**src/rtl/dmem_arb_pkg.sv**
```systemverilog
// dmem_arb_pkg: shared FSM states, owner encoding and default parameters for dmem_arbiter.
package dmem_arb_pkg;
    typedef enum logic [1:0] {
        ST_IDLE = 2'd0,
        ST_BUSY = 2'd1,
        ST_RESP = 2'd2
    } state_e;
    localparam logic OWN_C = 1'b0;
    localparam logic OWN_D = 1'b1;
    localparam int DEF_ADDR_W       = 32;
    localparam int DEF_DATA_W       = 32;
    localparam int DEF_STARVE_LIMIT = 4;
    localparam int DEF_TIMEOUT      = 255;
endpackage

```
**src/rtl/dmem_arbiter.sv**
```systemverilog
// dmem_arbiter: two-port (CPU/DMA) data memory arbiter with starvation guard and BUSY timeout.
module dmem_arbiter
    import dmem_arb_pkg::*;
#(
    parameter int ADDR_W       = DEF_ADDR_W,
    parameter int DATA_W       = DEF_DATA_W,
    parameter int STARVE_LIMIT = DEF_STARVE_LIMIT,
    parameter int TIMEOUT      = DEF_TIMEOUT
) (
    input  logic              clk_i,
    input  logic              rst_i,
    input  logic              cpu_req_i,
    input  logic              cpu_we_i,
    input  logic [ADDR_W-1:0] cpu_addr_i,
    input  logic [DATA_W-1:0] cpu_wdata_i,
    output logic [DATA_W-1:0] cpu_rdata_o,
    output logic              cpu_done_o,
    output logic              cpu_err_o,
    output logic              cpu_stall_o,
    input  logic              dma_req_i,
    input  logic              dma_we_i,
    input  logic [ADDR_W-1:0] dma_addr_i,
    input  logic [DATA_W-1:0] dma_wdata_i,
    output logic [DATA_W-1:0] dma_rdata_o,
    output logic              dma_done_o,
    output logic              dma_err_o,
    output logic              mem_req_o,
    output logic              mem_we_o,
    output logic [ADDR_W-1:0] mem_addr_o,
    output logic [DATA_W-1:0] mem_wdata_o,
    input  logic              mem_ack_i,
    input  logic [DATA_W-1:0] mem_rdata_i
);
    localparam int SW = $clog2(STARVE_LIMIT + 1);
    localparam int TW = $clog2(TIMEOUT + 1);

    state_e            state_q, state_d;
    logic              owner_q, owner_d;
    logic [SW-1:0]     starve_q, starve_d;
    logic [TW-1:0]     to_q, to_d;
    logic              err_q, err_d;
    logic [DATA_W-1:0] cpu_rdata_q, cpu_rdata_d, dma_rdata_q, dma_rdata_d;
    logic              busy, grant, grant_dma, timeout, done_cap;
    logic [DATA_W-1:0] cap_data;

    assign busy      = state_q == ST_BUSY;
    assign grant     = state_q == ST_IDLE && (cpu_req_i || dma_req_i);
    assign grant_dma = dma_req_i && (!cpu_req_i || starve_q == SW'(STARVE_LIMIT));
    // An ack in the final BUSY cycle beats the timeout.
    assign timeout   = busy && !mem_ack_i && to_q == TW'(TIMEOUT - 1);
    assign done_cap  = busy && (mem_ack_i || timeout);
    assign cap_data  = (mem_ack_i && !mem_we_o) ? mem_rdata_i : '0;

    always_comb begin
        state_d     = grant ? ST_BUSY : done_cap ? ST_RESP : state_q == ST_RESP ? ST_IDLE : state_q;
        owner_d     = grant ? grant_dma : owner_q;
        starve_d    = !grant ? starve_q :
                      (grant_dma || !dma_req_i) ? '0 :
                      starve_q == SW'(STARVE_LIMIT) ? starve_q : starve_q + SW'(1);
        to_d        = grant ? '0 : (busy && !mem_ack_i) ? to_q + TW'(1) : to_q;
        err_d       = timeout;
        cpu_rdata_d = (done_cap && owner_q == OWN_C) ? cap_data : cpu_rdata_q;
        dma_rdata_d = (done_cap && owner_q == OWN_D) ? cap_data : dma_rdata_q;
    end

    always_ff @(posedge clk_i or posedge rst_i) begin
        if (rst_i) begin
            state_q     <= ST_IDLE;
            owner_q     <= OWN_C;
            starve_q    <= '0;
            to_q        <= '0;
            err_q       <= 1'b0;
            cpu_rdata_q <= '0;
            dma_rdata_q <= '0;
        end else begin
            state_q     <= state_d;
            owner_q     <= owner_d;
            starve_q    <= starve_d;
            to_q        <= to_d;
            err_q       <= err_d;
            cpu_rdata_q <= cpu_rdata_d;
            dma_rdata_q <= dma_rdata_d;
        end
    end

    assign cpu_done_o  = state_q == ST_RESP && owner_q == OWN_C;
    assign dma_done_o  = state_q == ST_RESP && owner_q == OWN_D;
    assign cpu_err_o   = cpu_done_o && err_q;
    assign dma_err_o   = dma_done_o && err_q;
    assign cpu_stall_o = cpu_req_i && !cpu_done_o;
    assign cpu_rdata_o = cpu_rdata_q;
    assign dma_rdata_o = dma_rdata_q;
    assign mem_req_o   = busy;
    assign mem_we_o    = busy && (owner_q == OWN_D ? dma_we_i : cpu_we_i);
    assign mem_addr_o  = !busy ? '0 : owner_q == OWN_D ? dma_addr_i : cpu_addr_i;
    assign mem_wdata_o = !busy ? '0 : owner_q == OWN_D ? dma_wdata_i : cpu_wdata_i;
endmodule

```
**config.mk**
```make
export PLATFORM = asap7
export DESIGN_NAME = dmem_arbiter
export DESIGN_NICKNAME = d
export VERILOG_FILES = /design/src/rtl/dmem_arb_pkg.sv /design/src/rtl/dmem_arbiter.sv
export SDC_FILE = /design/constraint.sdc
export NUM_CORES = 1
export LEC_CHECK = 0
export ABC_AREA = 1
export BUFFER_PORTS_ARGS = -buffer_cell BUFx2_ASAP7_75t_R
export CORE_UTILIZATION = 50
export CORNER = BC
export CTS_BUF_LIST = BUFx4_ASAP7_75t_R BUFx8_ASAP7_75t_R
export DETAILED_ROUTE_END_ITERATION = 7
export HOLD_SLACK_MARGIN = 5.0
export PLACE_DENSITY = 0.8
export SYNTH_ARGS = -nofsm -noshare
export SYNTH_HDL_FRONTEND = slang
export SYNTH_SLANG_ARGS = --single-unit
```
**constraint.sdc**
```tcl
# times in ps, capacitances in fF
create_clock -name clk_i -period 243 [get_ports clk_i]
set_input_delay 24.3 -clock clk_i [delete_from_list [all_inputs] [get_ports clk_i]]
set_output_delay 24.3 -clock clk_i [all_outputs]
set_load 2 [all_outputs]
```
==> results of run 1 <==
## registers in the layout (all words and copies together), names as in the netlist
name and count:
cpu_rdata_o 32, dma_rdata_o 32, err_q 1, owner_q 1, starve_q 3, state_q 2, to_q 8
## placed cells by master (no fill, tap or decap), types with 2 or more instances in the layout
cell / count
BUFx2: 304
OA21x2: 133
INVx1: 105
DFFASRHQNx1: 79
TIEHIx1: 79
NAND2x1: 77
OAI21x1: 68
NAND3x1: 64
NOR3x2: 29
BUFx3: 19
NOR2x1: 17
BUFx4: 12
AND2x2: 9
INVx2: 8
AO21x1: 6
BUFx6f: 6
AND3x1: 5
NOR3x1: 4
INVx4: 3
AOI21x1: 3
NOR2x2: 2
NAND2x2: 2
XOR2x2: 2
BUFx24: 2
## worst max-delay path, delay by kind of cell, from the launching register on
family | cells | cell delay, ps
flip-flops | 1 | 50
AO/OA/AOI/OAI | 2 | 39
buffers and inverters | 4 | 66
## layer usage
layer  global-route usage  wire, um  vias to the layer above  part of all wire
M4                0.04089       310                      206              0.13
M3                 0.2094      1044                      591              0.44
M1                      -         -                     2807                 -
M6                      0         0                        0                 0
M7                      0         0                        -                 0
M2                 0.2649       811                     3896              0.34
M5                0.05333       217                        0             0.091
## final cells by class
type,count,area [um2],area share
sequential,79,29.95,0.2452
multi-input combinational,424,52.40,0.4290
timing repair buffer,337,26.81,0.2195
inverter,113,5.088,0.04166
tap,100,2.916,0.02387
clock buffer,11,1.123,0.009191
clock inverter,5,0.4082,0.003342
tie,79,3.455,0.02829
## cell families (layout without fill, tap and decap cells)
group / count (synthesis) / after routing
AOI/OAI and AO/OA: 210 / 210
xor gates and xnor gates: 2 / 2
buffers and inverters: 170 / 466
DFF: 79 / 79
other: 1 / 79
and+or+nand+nor: 212 / 212
## path summary, 6_finish.rpt
kind | to | slack (ps) | start
min | to_q[0]$_DFFE_PP0P_ | 12 | mem_ack_i
min reg2reg | to_q[5]$_DFFE_PP0P_ | 43 | to_q[5]$_DFFE_PP0P_
max | mem_addr_o[24] | 2 | owner_q$_DFFE_PP0P_
max in group asynchronous | owner_q$_DFFE_PP0P_ | 161 | rst_i
max reg2reg | cpu_rdata_o[27]$_DFFE_PP0P_ | 22 | owner_q$_DFFE_PP0P_
min in group asynchronous | cpu_rdata_o[26]$_DFFE_PP0P_ | 14 | rst_i
## power by group through the flow
stage | logic, uW | registers [uW] | clock network (uW)
final | 2700 | 712 | 302
after global routing | 2800 | 719 | 323
after CTS | 2660 | 715 | 307
after detailed placement | 2590 | 731 | 0
after global placement | 2580 | 729 | 0
after floorplan | 2100 | 720 | 0
## stage by stage
stage | total power (uW) | TNS [ps] | instances
final | 3710 | 0 | 1148
after global routing | 3845 | -2.405 | 1148
after CTS | 3678 | 0 | 1141
after detailed placement | 3324 | 0 | 1116
after global placement | 3312 | 0 | 1116
after floorplan | 2824 | 0 | 752
## timing repair
item	4_1_cts	5_1_grt
endpoints found under the setup margin	66	65
setup buffers	5	6
hold endpoints to repair	19	0
hold buffers	3	0
gates resized for setup	3	5
cloned	1	1
pin swaps	1	1
==> summary.md, run 1 <==
| Metric | Value |
|---|---|
| Clk Latency, worst-skew pair | 48 ps |
| Vias | between 7000 and 8000 |
| Main synth FF type | DFFASRHQNx1 |
| Net Sw Frac | 0.4727 |
| Post-synthesis adder-cell area fraction | 0 |
| Worst Hold Path Cells | 3 |
| Die Y-Extent | between 15 and 20 um |
| Ys async rst share | 1.000 |
| Synth top area share | 0.3202 |
| Critical path data arrival time | between 200 and 250 ps |
| DR iter-0 viols | around 110 |
| Leak | 0.06251 uW |
| Max-slew headroom | 0.4375 |
| Crit-path max cell delay | 50 ps |
| H-tree Lvls | 3 |
| Critical path cell sequence | BUFx3 -> BUFx3 -> BUFx12 -> OA21x2 -> OA21x2 -> BUFx2 |
| Endpoints failing setup | 0 |
| Fin crit share | 0.9928 |
| Largest family of logic cells by synthesized area | simple AND/OR/NAND/NOR gates |
| WL final | approximately 2400 um |
| Complex-gate fraction of the synthesized area | 0.2393 |
| Pwr Density | around 30000 nW/um2 |
| First-pass GRT wire length | 3608 um |
| Final hold slack | between 10 and 15 ps |
| Seq cells post-synth | 79 |
| Simple-gate portion of the synthesized area | 0.3170 |
| WP data required | roughly 220 ps |
| Count of input and output buffers | approximately 300 |
| GRT Overall Usage | 0.1149 |
| Max-cap violations | 0 |
| Root Buffer | BUFx4 |
| Clock share of power | 0.081 |
| Antenna diodes | 0 |
| Synth cell types | 27 |
| I/O Pins | approximately 300 |
| Worst-margin pin slew | roughly 180 ps |
| Reg power frac | 0.192 |
| Vias in the first global route | 6839 |
| Hold Crit Class | in -> reg |
| R2R cell count | 6 |
| Post-synth top cells | OA21x2, INVx1, DFFASRHQNx1 |
| Setup WS post-layout | ~1.8 ps |
| Total global routing overflow | 0 |
| Syn Area/Cell | between 0.1 and 0.15 um2 |
| Final Core Density | 0.6649 |
| Post-Syn Area | just over 90 um2 |
| Setup Skew | 3.211 ps |
| Maximum clock insertion buffer count | 2 |
| Critical path class | reg -> out |
| Net Sw Power | around 1800 uW |
| Initial Utilization | 0.5090 |
| Largest net degree at the start of global routing | between 60 and 70 |
| Final Hold Vio Count | 0 |
| Die area | roughly 250 um2 |
| Nets | roughly 1200 |
| CTS tree | done |
| Final ANT Viol Nets | 0 |
| Number of buffers created by CTS | 9 |
| Row cnt | 50 |
| Pre-antenna DRT Iters | 6 |
| Final non-filler cell area | about 120 um2 |
| Slew Limit Fails | 0 |
| Crit start category | register |
| Post-Syn Instances | a little under 700 |
| Period minus WS final | 241.2 ps |
| Worst Setup End Kind | output port |
| Placed Instance Area | 118.7 um2 |
| Number of remaining DRC errors | 0 |
| Worst vdd ir | between 8 and 9 mV |
| Cell taking the most area after synthesis | DFFASRHQNx1 |
| Global placement routability congestion | 0.5917 |
| Wire length per cell | 2.077 um |
| Worst Setup Slack post-DPL | about 44 ps |
| Share of cells above drive strength 1 | 0.5143 |
| CTS clk-pin slew, worst paths | roughly 19 ps |
| Sequential share of the synthesized area | 0.3202 |
| Internal cell power | 1956 uW |
| Post-DP HPWL | between 1500 and 2000 um |
| Fill cell count | 953 |
| Synthesis-to-finish area growth | 30.62% |
| Clk sinks | 79 |
| Core footprint | 183.7 um2 |
| Post-synthesis xor/xnor area fraction | 0.003430 |
| Count leader, synth | OA21x2 |
| Die width | around 16 um |
| Crit-path slowest cell | DFFASRHQNx1 |
| Max Fanout on Critical Path | 33 |
| Vias per Instance | about 6.5 |
| Area contributors post-synth | DFFASRHQNx1, OA21x2, NAND3x1, NOR3x2, OAI21x1 |
| Syn. warnings | 1 |
| Fmax | roughly 4100 MHz |
| Comb pwr share | 0.727 |
| Status | finished, final reports clean |
(Power assumes the default switching activity.)
==> run 2, diff against run 1 <==
--- a/config.mk
+++ b/config.mk
@@ -7,12 +7,13 @@
 export LEC_CHECK = 0
 export ABC_AREA = 1
 export BUFFER_PORTS_ARGS = -buffer_cell BUFx2_ASAP7_75t_R
-export CORE_UTILIZATION = 50
+export CORE_UTILIZATION = 40
 export CORNER = BC
 export CTS_BUF_LIST = BUFx4_ASAP7_75t_R BUFx8_ASAP7_75t_R
 export DETAILED_ROUTE_END_ITERATION = 7
 export HOLD_SLACK_MARGIN = 5.0
-export PLACE_DENSITY = 0.8
+export MAX_ROUTING_LAYER = M5
+export PLACE_DENSITY = 0.67
 export SYNTH_ARGS = -nofsm -noshare
 export SYNTH_HDL_FRONTEND = slang
 export SYNTH_SLANG_ARGS = --single-unit
==> run 2 against run 1 <==
- the run now ends with setup timing unresolved
- critical path depth shrank 1
- fmax fell by 1.6%
- sequential share of layout area about the same
- clock skew down 0.26 ps
- clock power is 6% higher
- die area increased by 22%
- largest cell class unchanged
==> summary.md, run 2 (synthesized netlist as in run 1, its figures left out) <==
| Metric | Value |
|---|---|
| Vias per Instance | 6.448 (-1.3%) |
| Die Y-Extent | 17.29 um (+10%) |
| Number of remaining DRC errors | 0 (unchanged) |
| Status | finished, violations left |
| WL final | 2401 um (+0.71%) |
| Maximum clock insertion buffer count | 2 (unchanged) |
| Setup Skew | 2.955 ps (-0.2563 ps) |
| Max Fanout on Critical Path | 65 (+97%) |
| Leak | 0.06217 uW (-0.54%) |
| Pre-antenna DRT Iters | 3 (-3) |
| H-tree Lvls | 3 (unchanged) |
| Global placement routability congestion | 0.6313 (+6.7%) |
| Total global routing overflow | 0 (unchanged) |
| GRT Overall Usage | 0.1255 (+0.01059) |
| Count of input and output buffers | 301 (unchanged) |
| TNS Setup | -15.35 ps (-15.35 ps) |
| Initial Utilization | 0.4062 (-0.1029) |
| Hold Crit Class | in -> async |
| WP data required | 219 ps (about the same) |
| Final Core Density | 0.5316 (-0.1333) |
| Violated checks | setup timing |
| Die width | 17.29 um (+10%) |
| Max-cap violations | 0 (unchanged) |
| Critical path data arrival time | 221 ps (+4 ps) |
| First-pass GRT wire length | 3731 um (+3.4%) |
| Clk Latency, worst-skew pair | 48 ps (about the same) |
| Clk sinks | 79 (unchanged) |
| Synthesis-to-finish area growth | 30.89% |
| Crit start category | register |
| CTS clk-pin slew, worst paths | 18 ps (about the same) |
| DR iter-0 viols | 138 (+30%) |
| Setup WS post-layout | -2.186 ps (-3.947 ps) |
| Share of cells above drive strength 1 | 0.5162 (+0.001908) |
| Post-DP HPWL | 1771 um (-1.4%) |
| Worst vdd ir | 9.036 mV (+7.7%) |
| Core footprint | 230.2 um2 (+25%) |
| RSZ-0062 raised after global routing | yes |
| Most frequent cells in the layout | BUFx2, OA21x2, INVx1 |
| Final hold slack | 5.341 ps (-6.243 ps) |
| Pwr Density | 30300 nW/um2 (-0.25%) |
| Antenna diodes | 0 (unchanged) |
| Row cnt | 56 (+12%) |
| Endpoints failing setup | 15 (+15) |
| Period minus WS final | 245.2 ps (+3.947 ps) |
| Wire length per cell | 2.070 um (-0.33%) |
| Final ANT Viol Nets | 0 (unchanged) |
| Nets | 1210 (unchanged) |
| Root Buffer | BUFx4 |
| Die area | 298.9 um2 (+22%) |
| Fill cell count | 1316 (+38%) |
| Vias | 7480 (-0.27%) |
| Worst Setup Slack post-DPL | 36.73 ps (-7.036 ps) |
| Worst-margin pin slew | 174.5 ps (-5.472 ps) |
| Vias in the first global route | 6995 (+2.3%) |
| Fmax | 4079 MHz (-1.6%) |
| Worst Setup End Kind | output port |
| Critical path class | reg -> out |
| Final Hold Vio Count | 0 (unchanged) |
| Commonest non-fill, non-tap cell in the layout | BUFx2 |
| Slew Limit Fails | 0 (unchanged) |
| Largest net degree at the start of global routing | 80 (+19%) |
| Fin crit share | 1.009 (+0.01624) |
| I/O Pins | 302 (unchanged) |
| Max-slew headroom | 0.4546 (+0.01710) |
| CTS tree | done |
| Final non-filler cell area | 122.4 um2 (+0.20%) |
| Number of buffers created by CTS | 9 (unchanged) |
| Placed Instance Area | 118.3 um2 (-0.34%) |
-- run 2: final cells by class --
type | count | area [um2] | area share
Multi-Input combinational cell | 424 | 52.59 | 0.4297
Clock inverter | 3 | 0.2041 | 0.001668
Tie cell | 79 | 3.455 | 0.02823
Tap cell | 112 | 3.266 | 0.02668
Inverter | 113 | 5.088 | 0.04157
Sequential cell | 79 | 29.95 | 0.2447
Clock buffer | 13 | 1.473 | 0.01203
Timing Repair Buffer | 337 | 26.38 | 0.2155
-- run 2: critical path, stage by stage, from the launching register on --
cell         delay (ps)
DFFASRHQNx1          53
BUFx3                23
BUFx12f              18
OA21x2               29
OA21x2               12
BUFx2                16
-- run 2: layer usage --
layer	up-vias	global-route usage	wire length, um
M1	2802	-	-
M2	3950	0.2299	917
M3	490	0.1670	1046
M4	238	0.02930	202
M5	0	0.05309	235
M6	0	-	0
M7	-	-	0
-- run 2: final timing paths --
check                                         start                          end  slack (ps)  cells past startpoint
worst max-delay path            owner_q$_DFFE_PP0P_               mem_addr_o[15]          -2                      5
worst min-delay path                          rst_i  cpu_rdata_o[18]$_DFFE_PP0P_           5                      4
worst max register to register  to_q[4]$_DFFE_PP0P_   cpu_rdata_o[3]$_DFFE_PP0P_           8                      8
worst min register to register  to_q[5]$_DFFE_PP0P_          to_q[5]$_DFFE_PP0P_          43                      1
max in group asynchronous                     rst_i   dma_rdata_o[0]$_DFFE_PP0P_         189                      4
min in group clk_i                        dma_req_i          owner_q$_DFFE_PP0P_          13                      4
-- run 2: what timing repair did --
| action | CTS | global route |
|---|---|---|
| setup endpoints to repair | 67 | 65 |
| setup buffers | 4 | 12 |
| cloned | 1 | 0 |
| hold endpoints to repair | 19 | 0 |
| hold buffers | 3 | 0 |
| pin swaps | 0 | 3 |
| gates resized for setup | 1 | 9 |
-- run 2: stage by stage --
stage                     total power [uW]  instances
after global routing                  3855       1160
after detailed placement              3297       1124
final                                 3709       1160
after floorplan                       2824        752
after CTS                             3658       1148
after global placement                3293       1124
-- run 2: power breakdown --
group / leakage, uW / total [uW] / switching, uW / internal, uW
Sequential: 0.00843 / 713 / 76.4 / 637
Combinational: 0.0525 / 2670 / 1490 / 1190
Clock: 0.00127 / 321 / 171 / 150
==> run 3, diff against run 2 <==
--- a/config.mk
+++ b/config.mk
@@ -5,7 +5,6 @@
 export SDC_FILE = /design/constraint.sdc
 export NUM_CORES = 1
 export LEC_CHECK = 0
-export ABC_AREA = 1
 export BUFFER_PORTS_ARGS = -buffer_cell BUFx2_ASAP7_75t_R
 export CORE_UTILIZATION = 40
 export CORNER = BC
@@ -13,7 +12,7 @@
 export DETAILED_ROUTE_END_ITERATION = 7
 export HOLD_SLACK_MARGIN = 5.0
 export MAX_ROUTING_LAYER = M5
-export PLACE_DENSITY = 0.67
+export PLACE_DENSITY = 0.71
 export SYNTH_ARGS = -nofsm -noshare
 export SYNTH_HDL_FRONTEND = slang
 export SYNTH_SLANG_ARGS = --single-unit
==> run 3 against run 2 <==
- the flow still finishes with violations (setup timing)
- non-clock buffer count up 51
- flip-flop and latch count stayed put
- die area down 25%
- global-route usage increased by 2.1 points
- area after synthesis down 27%
- first-iteration DRC count grew 2.2%
- wire length fell by 8.6%
- sequential power is 9.1% higher
- via count down 9.7%
==> summary.md, run 3 <==
| Metric | Value |
|---|---|
| M4 wire len | 237 um (+17%) |
| Sequential cell area | 29.95 um2 (unchanged) |
| Worst vdd ir | 6.641 mV (-27%) |
| Count leader, synth | AND2x2 |
| Cell taking the most area after synthesis | DFFASRHQNx1 |
| Fmax | 3954 MHz (-3.1%) |
| H-tree Lvls | 3 (unchanged) |
| Nets | 1124 (-7.1%) |
| Violated checks | setup timing |
| Syn. warnings | 1 (unchanged) |
| I/O Pins | 302 (unchanged) |
| Final Hold Vio Count | 0 (unchanged) |
| Global placement routability congestion | 0.6423 (+1.7%) |
| Post-synth top cells | AND2x2, DFFASRHQNx1, INVx1 |
| Placed cells | 965 (-14%) |
| Seq cells post-synth | 79 (unchanged) |
| Sequential share of the synthesized area | 0.4414 (+0.1212) |
| Pwr Density | 28520 nW/um2 (-5.9%) |
| Worst Setup End Kind | output port |
| RR Startpoint | to_q[2]$_DFFE_PP0P_ |
| WP data required | 219 ps (about the same) |
| Area contributors post-synth | DFFASRHQNx1, AND2x2, AO32x1, AO21x1, INVx1 |
| WL M2 | 770 um (-16%) |
| Die width | 15.02 um (-13%) |
| Commonest non-fill, non-tap cell in the layout | BUFx2 |
| Critical path class | reg -> out |
| First-pass GRT wire length | 3278 um (-12%) |
| Row cnt | 47 (-16%) |
| Post-DP HPWL | 1660 um (-6.3%) |
| Worst-margin pin slew | 119.2 ps (-55.29 ps) |
| DR iter-0 viols | 141 (+2.2%) |
| Setup WS post-layout | -9.924 ps (-7.738 ps) |
| Synth top area share | 0.4414 (+0.1212) |
| Slew Limit Fails | 0 (unchanged) |
| CTS tree | done |
| Endpoints failing setup | 19 (+4) |
| Main synth FF type | DFFASRHQNx1 |
| GRT Overall Usage | 0.1462 (+0.02069) |
| Count of input and output buffers | 301 (unchanged) |
| Maximum clock insertion buffer count | 2 (unchanged) |
| Number of remaining DRC errors | 0 (unchanged) |
| Critical path data arrival time | 229 ps (+8 ps) |
| Status | finished, violations left |
| Largest net degree at the start of global routing | 66 (-18%) |
| Number of buffers created by CTS | 9 (unchanged) |
| Max Fanout on Critical Path | 64 (-1.5%) |
| Multi-input logic area | 31.00 um2 (-41%) |
| Max-slew headroom | 0.6274 (+0.1728) |
| Pre-antenna DRT Iters | 3 (unchanged) |
| Share of cells above drive strength 1 | 0.5717 (+0.05550) |
| Core footprint | 164.5 um2 (-29%) |
| Max-cap violations | 0 (unchanged) |
| Fin crit share | 1.041 (+0.03184) |
| Initial Utilization | 0.4125 (+0.006347) |
| R2R cell count | 4 (-4) |
| Non-filler instance count after layout | 1056 (-9.0%) |
| Synthesis-to-finish area growth | 49.41% |
| Most frequent cells in the layout | BUFx2, AND2x2, DFFASRHQNx1, TIEHIx1, INVx1 |
| TNS Setup | -128.3 ps (-113.0 ps) |
| M3 Wirelength | 995 um (-4.9%) |
| Clk Latency, worst-skew pair | 47 ps (about the same) |
| Power, Total | 2891 uW (-22%) |
| R2R Path End | cpu_rdata_o[3]$_DFFE_PP0P_ |
| Vias | 6754 (-9.7%) |
| Setup Skew | 2.748 ps (-0.2070 ps) |
| Post-Syn Instances | 523 (-22%) |
| Syn Area/Cell | 0.1297 um2 (-6.5%) |
| Vias per Instance | 6.396 (-0.81%) |
| Die Y-Extent | 15.02 um (-13%) |
| Hold Crit Class | in -> async |
| Die area | 225.7 um2 (-25%) |
| Root Buffer | BUFx4 |
| WL final | 2194 um (-8.6%) |
| Crit start category | register |
| Leak | 0.05290 uW (-15%) |
| Ys async rst share | 1.000 (unchanged) |
| Total global routing overflow | 0 (unchanged) |
| Worst Setup Slack post-DPL | 24.54 ps (-12.19 ps) |
| Clk sinks | 79 (unchanged) |
| R2r setup slk | 19 ps (+11 ps) |
| CTS clk-pin slew, worst paths | 20 ps (about the same) |
| Synth cell types | 23 (-15%) |
| Antenna diodes | 0 (unchanged) |
| Fill cell count | 970 (-26%) |
| Period minus WS final | 252.9 ps (+7.738 ps) |
| Post-Syn Area | 67.84 um2 (-27%) |
| Final ANT Viol Nets | 0 (unchanged) |
| Wire length per cell | 2.078 um (+0.38%) |
| Vias in the first global route | 6118 (-13%) |
[run 3: cell types whose count changed after synthesis, sizes merged, moves of 5 or more]
cell,change
OR3,+7
OA21,-131
BUF,-14
AND2,+124
OAI21,-65
AND3,+5
NOR2,-12
AO21,+67
INV,-34
NAND3,-64
AO32,+65
NOR3,-33
NAND2,-76
[run 3: repair_timing]
| item | 4_1_cts | 5_1_grt |
|---|---|---|
| hold buffers | 68 | 0 |
| resized for setup | 8 | 12 |
| cloned | 0 | 2 |
| endpoints found under the hold margin | 98 | 0 |
| setup buffers | 2 | 3 |
| setup endpoints to repair | 65 | 66 |
| pin swaps | 0 | 2 |
[run 3: how the worst max path moves through the flow]
| stage | from | endpoint | slack, ps | depth (start not counted) |
|---|---|---|---|---|
| 6_report | state_q[0]$_DFFE_PP0P_ | mem_addr_o[19] | -10 | 5 |
| 5_1_grt | state_q[0]$_DFFE_PP0P_ | mem_addr_o[19] | -15 | 5 |
| 4_1_cts | owner_q$_DFFE_PP0P_ | mem_wdata_o[6] | -0.7 | 5 |
| 3_5_place_dp | to_q[2]$_DFFE_PP0P_ | cpu_rdata_o[5]$_DFFE_PP0P_ | 25 | 4 |
| 3_3_place_gp | to_q[2]$_DFFE_PP0P_ | cpu_rdata_o[7]$_DFFE_PP0P_ | 26 | 4 |
| 2_1_floorplan | to_q[2]$_DFFE_PP0P_ | cpu_rdata_o[0]$_DFFE_PP0P_ | 50 | 5 |
[run 3: logic make-up after synthesis]
logic type / Yosys count / synth area share
and+or+nand+nor: 171 / 0.2237
AOI/OAI and AO/OA: 147 / 0.2235
buffers and inverters: 122 / 0.1036
DFF: 79 / 0.4414
xor gates and xnor gates: 3 / 0.007092
other: 1 / 0.0006447
[run 3: per-stage QoR]
stage | utilization | hold slack (ps) | cell area, um2
final | 0.6163 | 8.039 | 101.4
after floorplan | - | 28.23 | 71.25
after global routing | 0.6163 | 9.521 | 101.4
after global placement | 0.5699 | 41.77 | 93.72
after CTS | 0.6111 | 9.029 | 100.5
after detailed placement | 0.5699 | 41.88 | 93.72
[run 3: cell type report]
class,count,share of cell area
Tap cell,94,0.02704
Timing Repair Buffer,388,0.2884
Sequential cell,79,0.2955
Clock inverter,7,0.005610
Inverter,79,0.03452
Tie cell,79,0.03409
Clock buffer,9,0.009062
Multi-Input combinational cell,321,0.3058
[run 3: power breakdown]
| part | leakage, uW | internal [uW] | switching, uW |
|---|---|---|---|
| Clock | 0.00109 | 106 | 185 |
| Sequential | 0.00871 | 706 | 72.6 |
| Combinational | 0.0431 | 920 | 902 |
| Total | 0.0529 | 1730 | 1160 |
[run 3: worst max-delay path, stage by stage, from the launching register on]
cell	delay, ps
DFFASRHQNx1	47
INVx2	13
AND2x2	23
BUFx10	24
AND2x2	32
BUFx2	17
[run 3: routing by layer]
| metal | track usage | part of all wire |
|---|---|---|
| M4 | 0.03601 | 0.11 |
| M5 | 0.05700 | 0.087 |
| M2 | 0.2528 | 0.35 |
| M7 | - | 0 |
| M3 | 0.2089 | 0.45 |
| M6 | - | 0 |
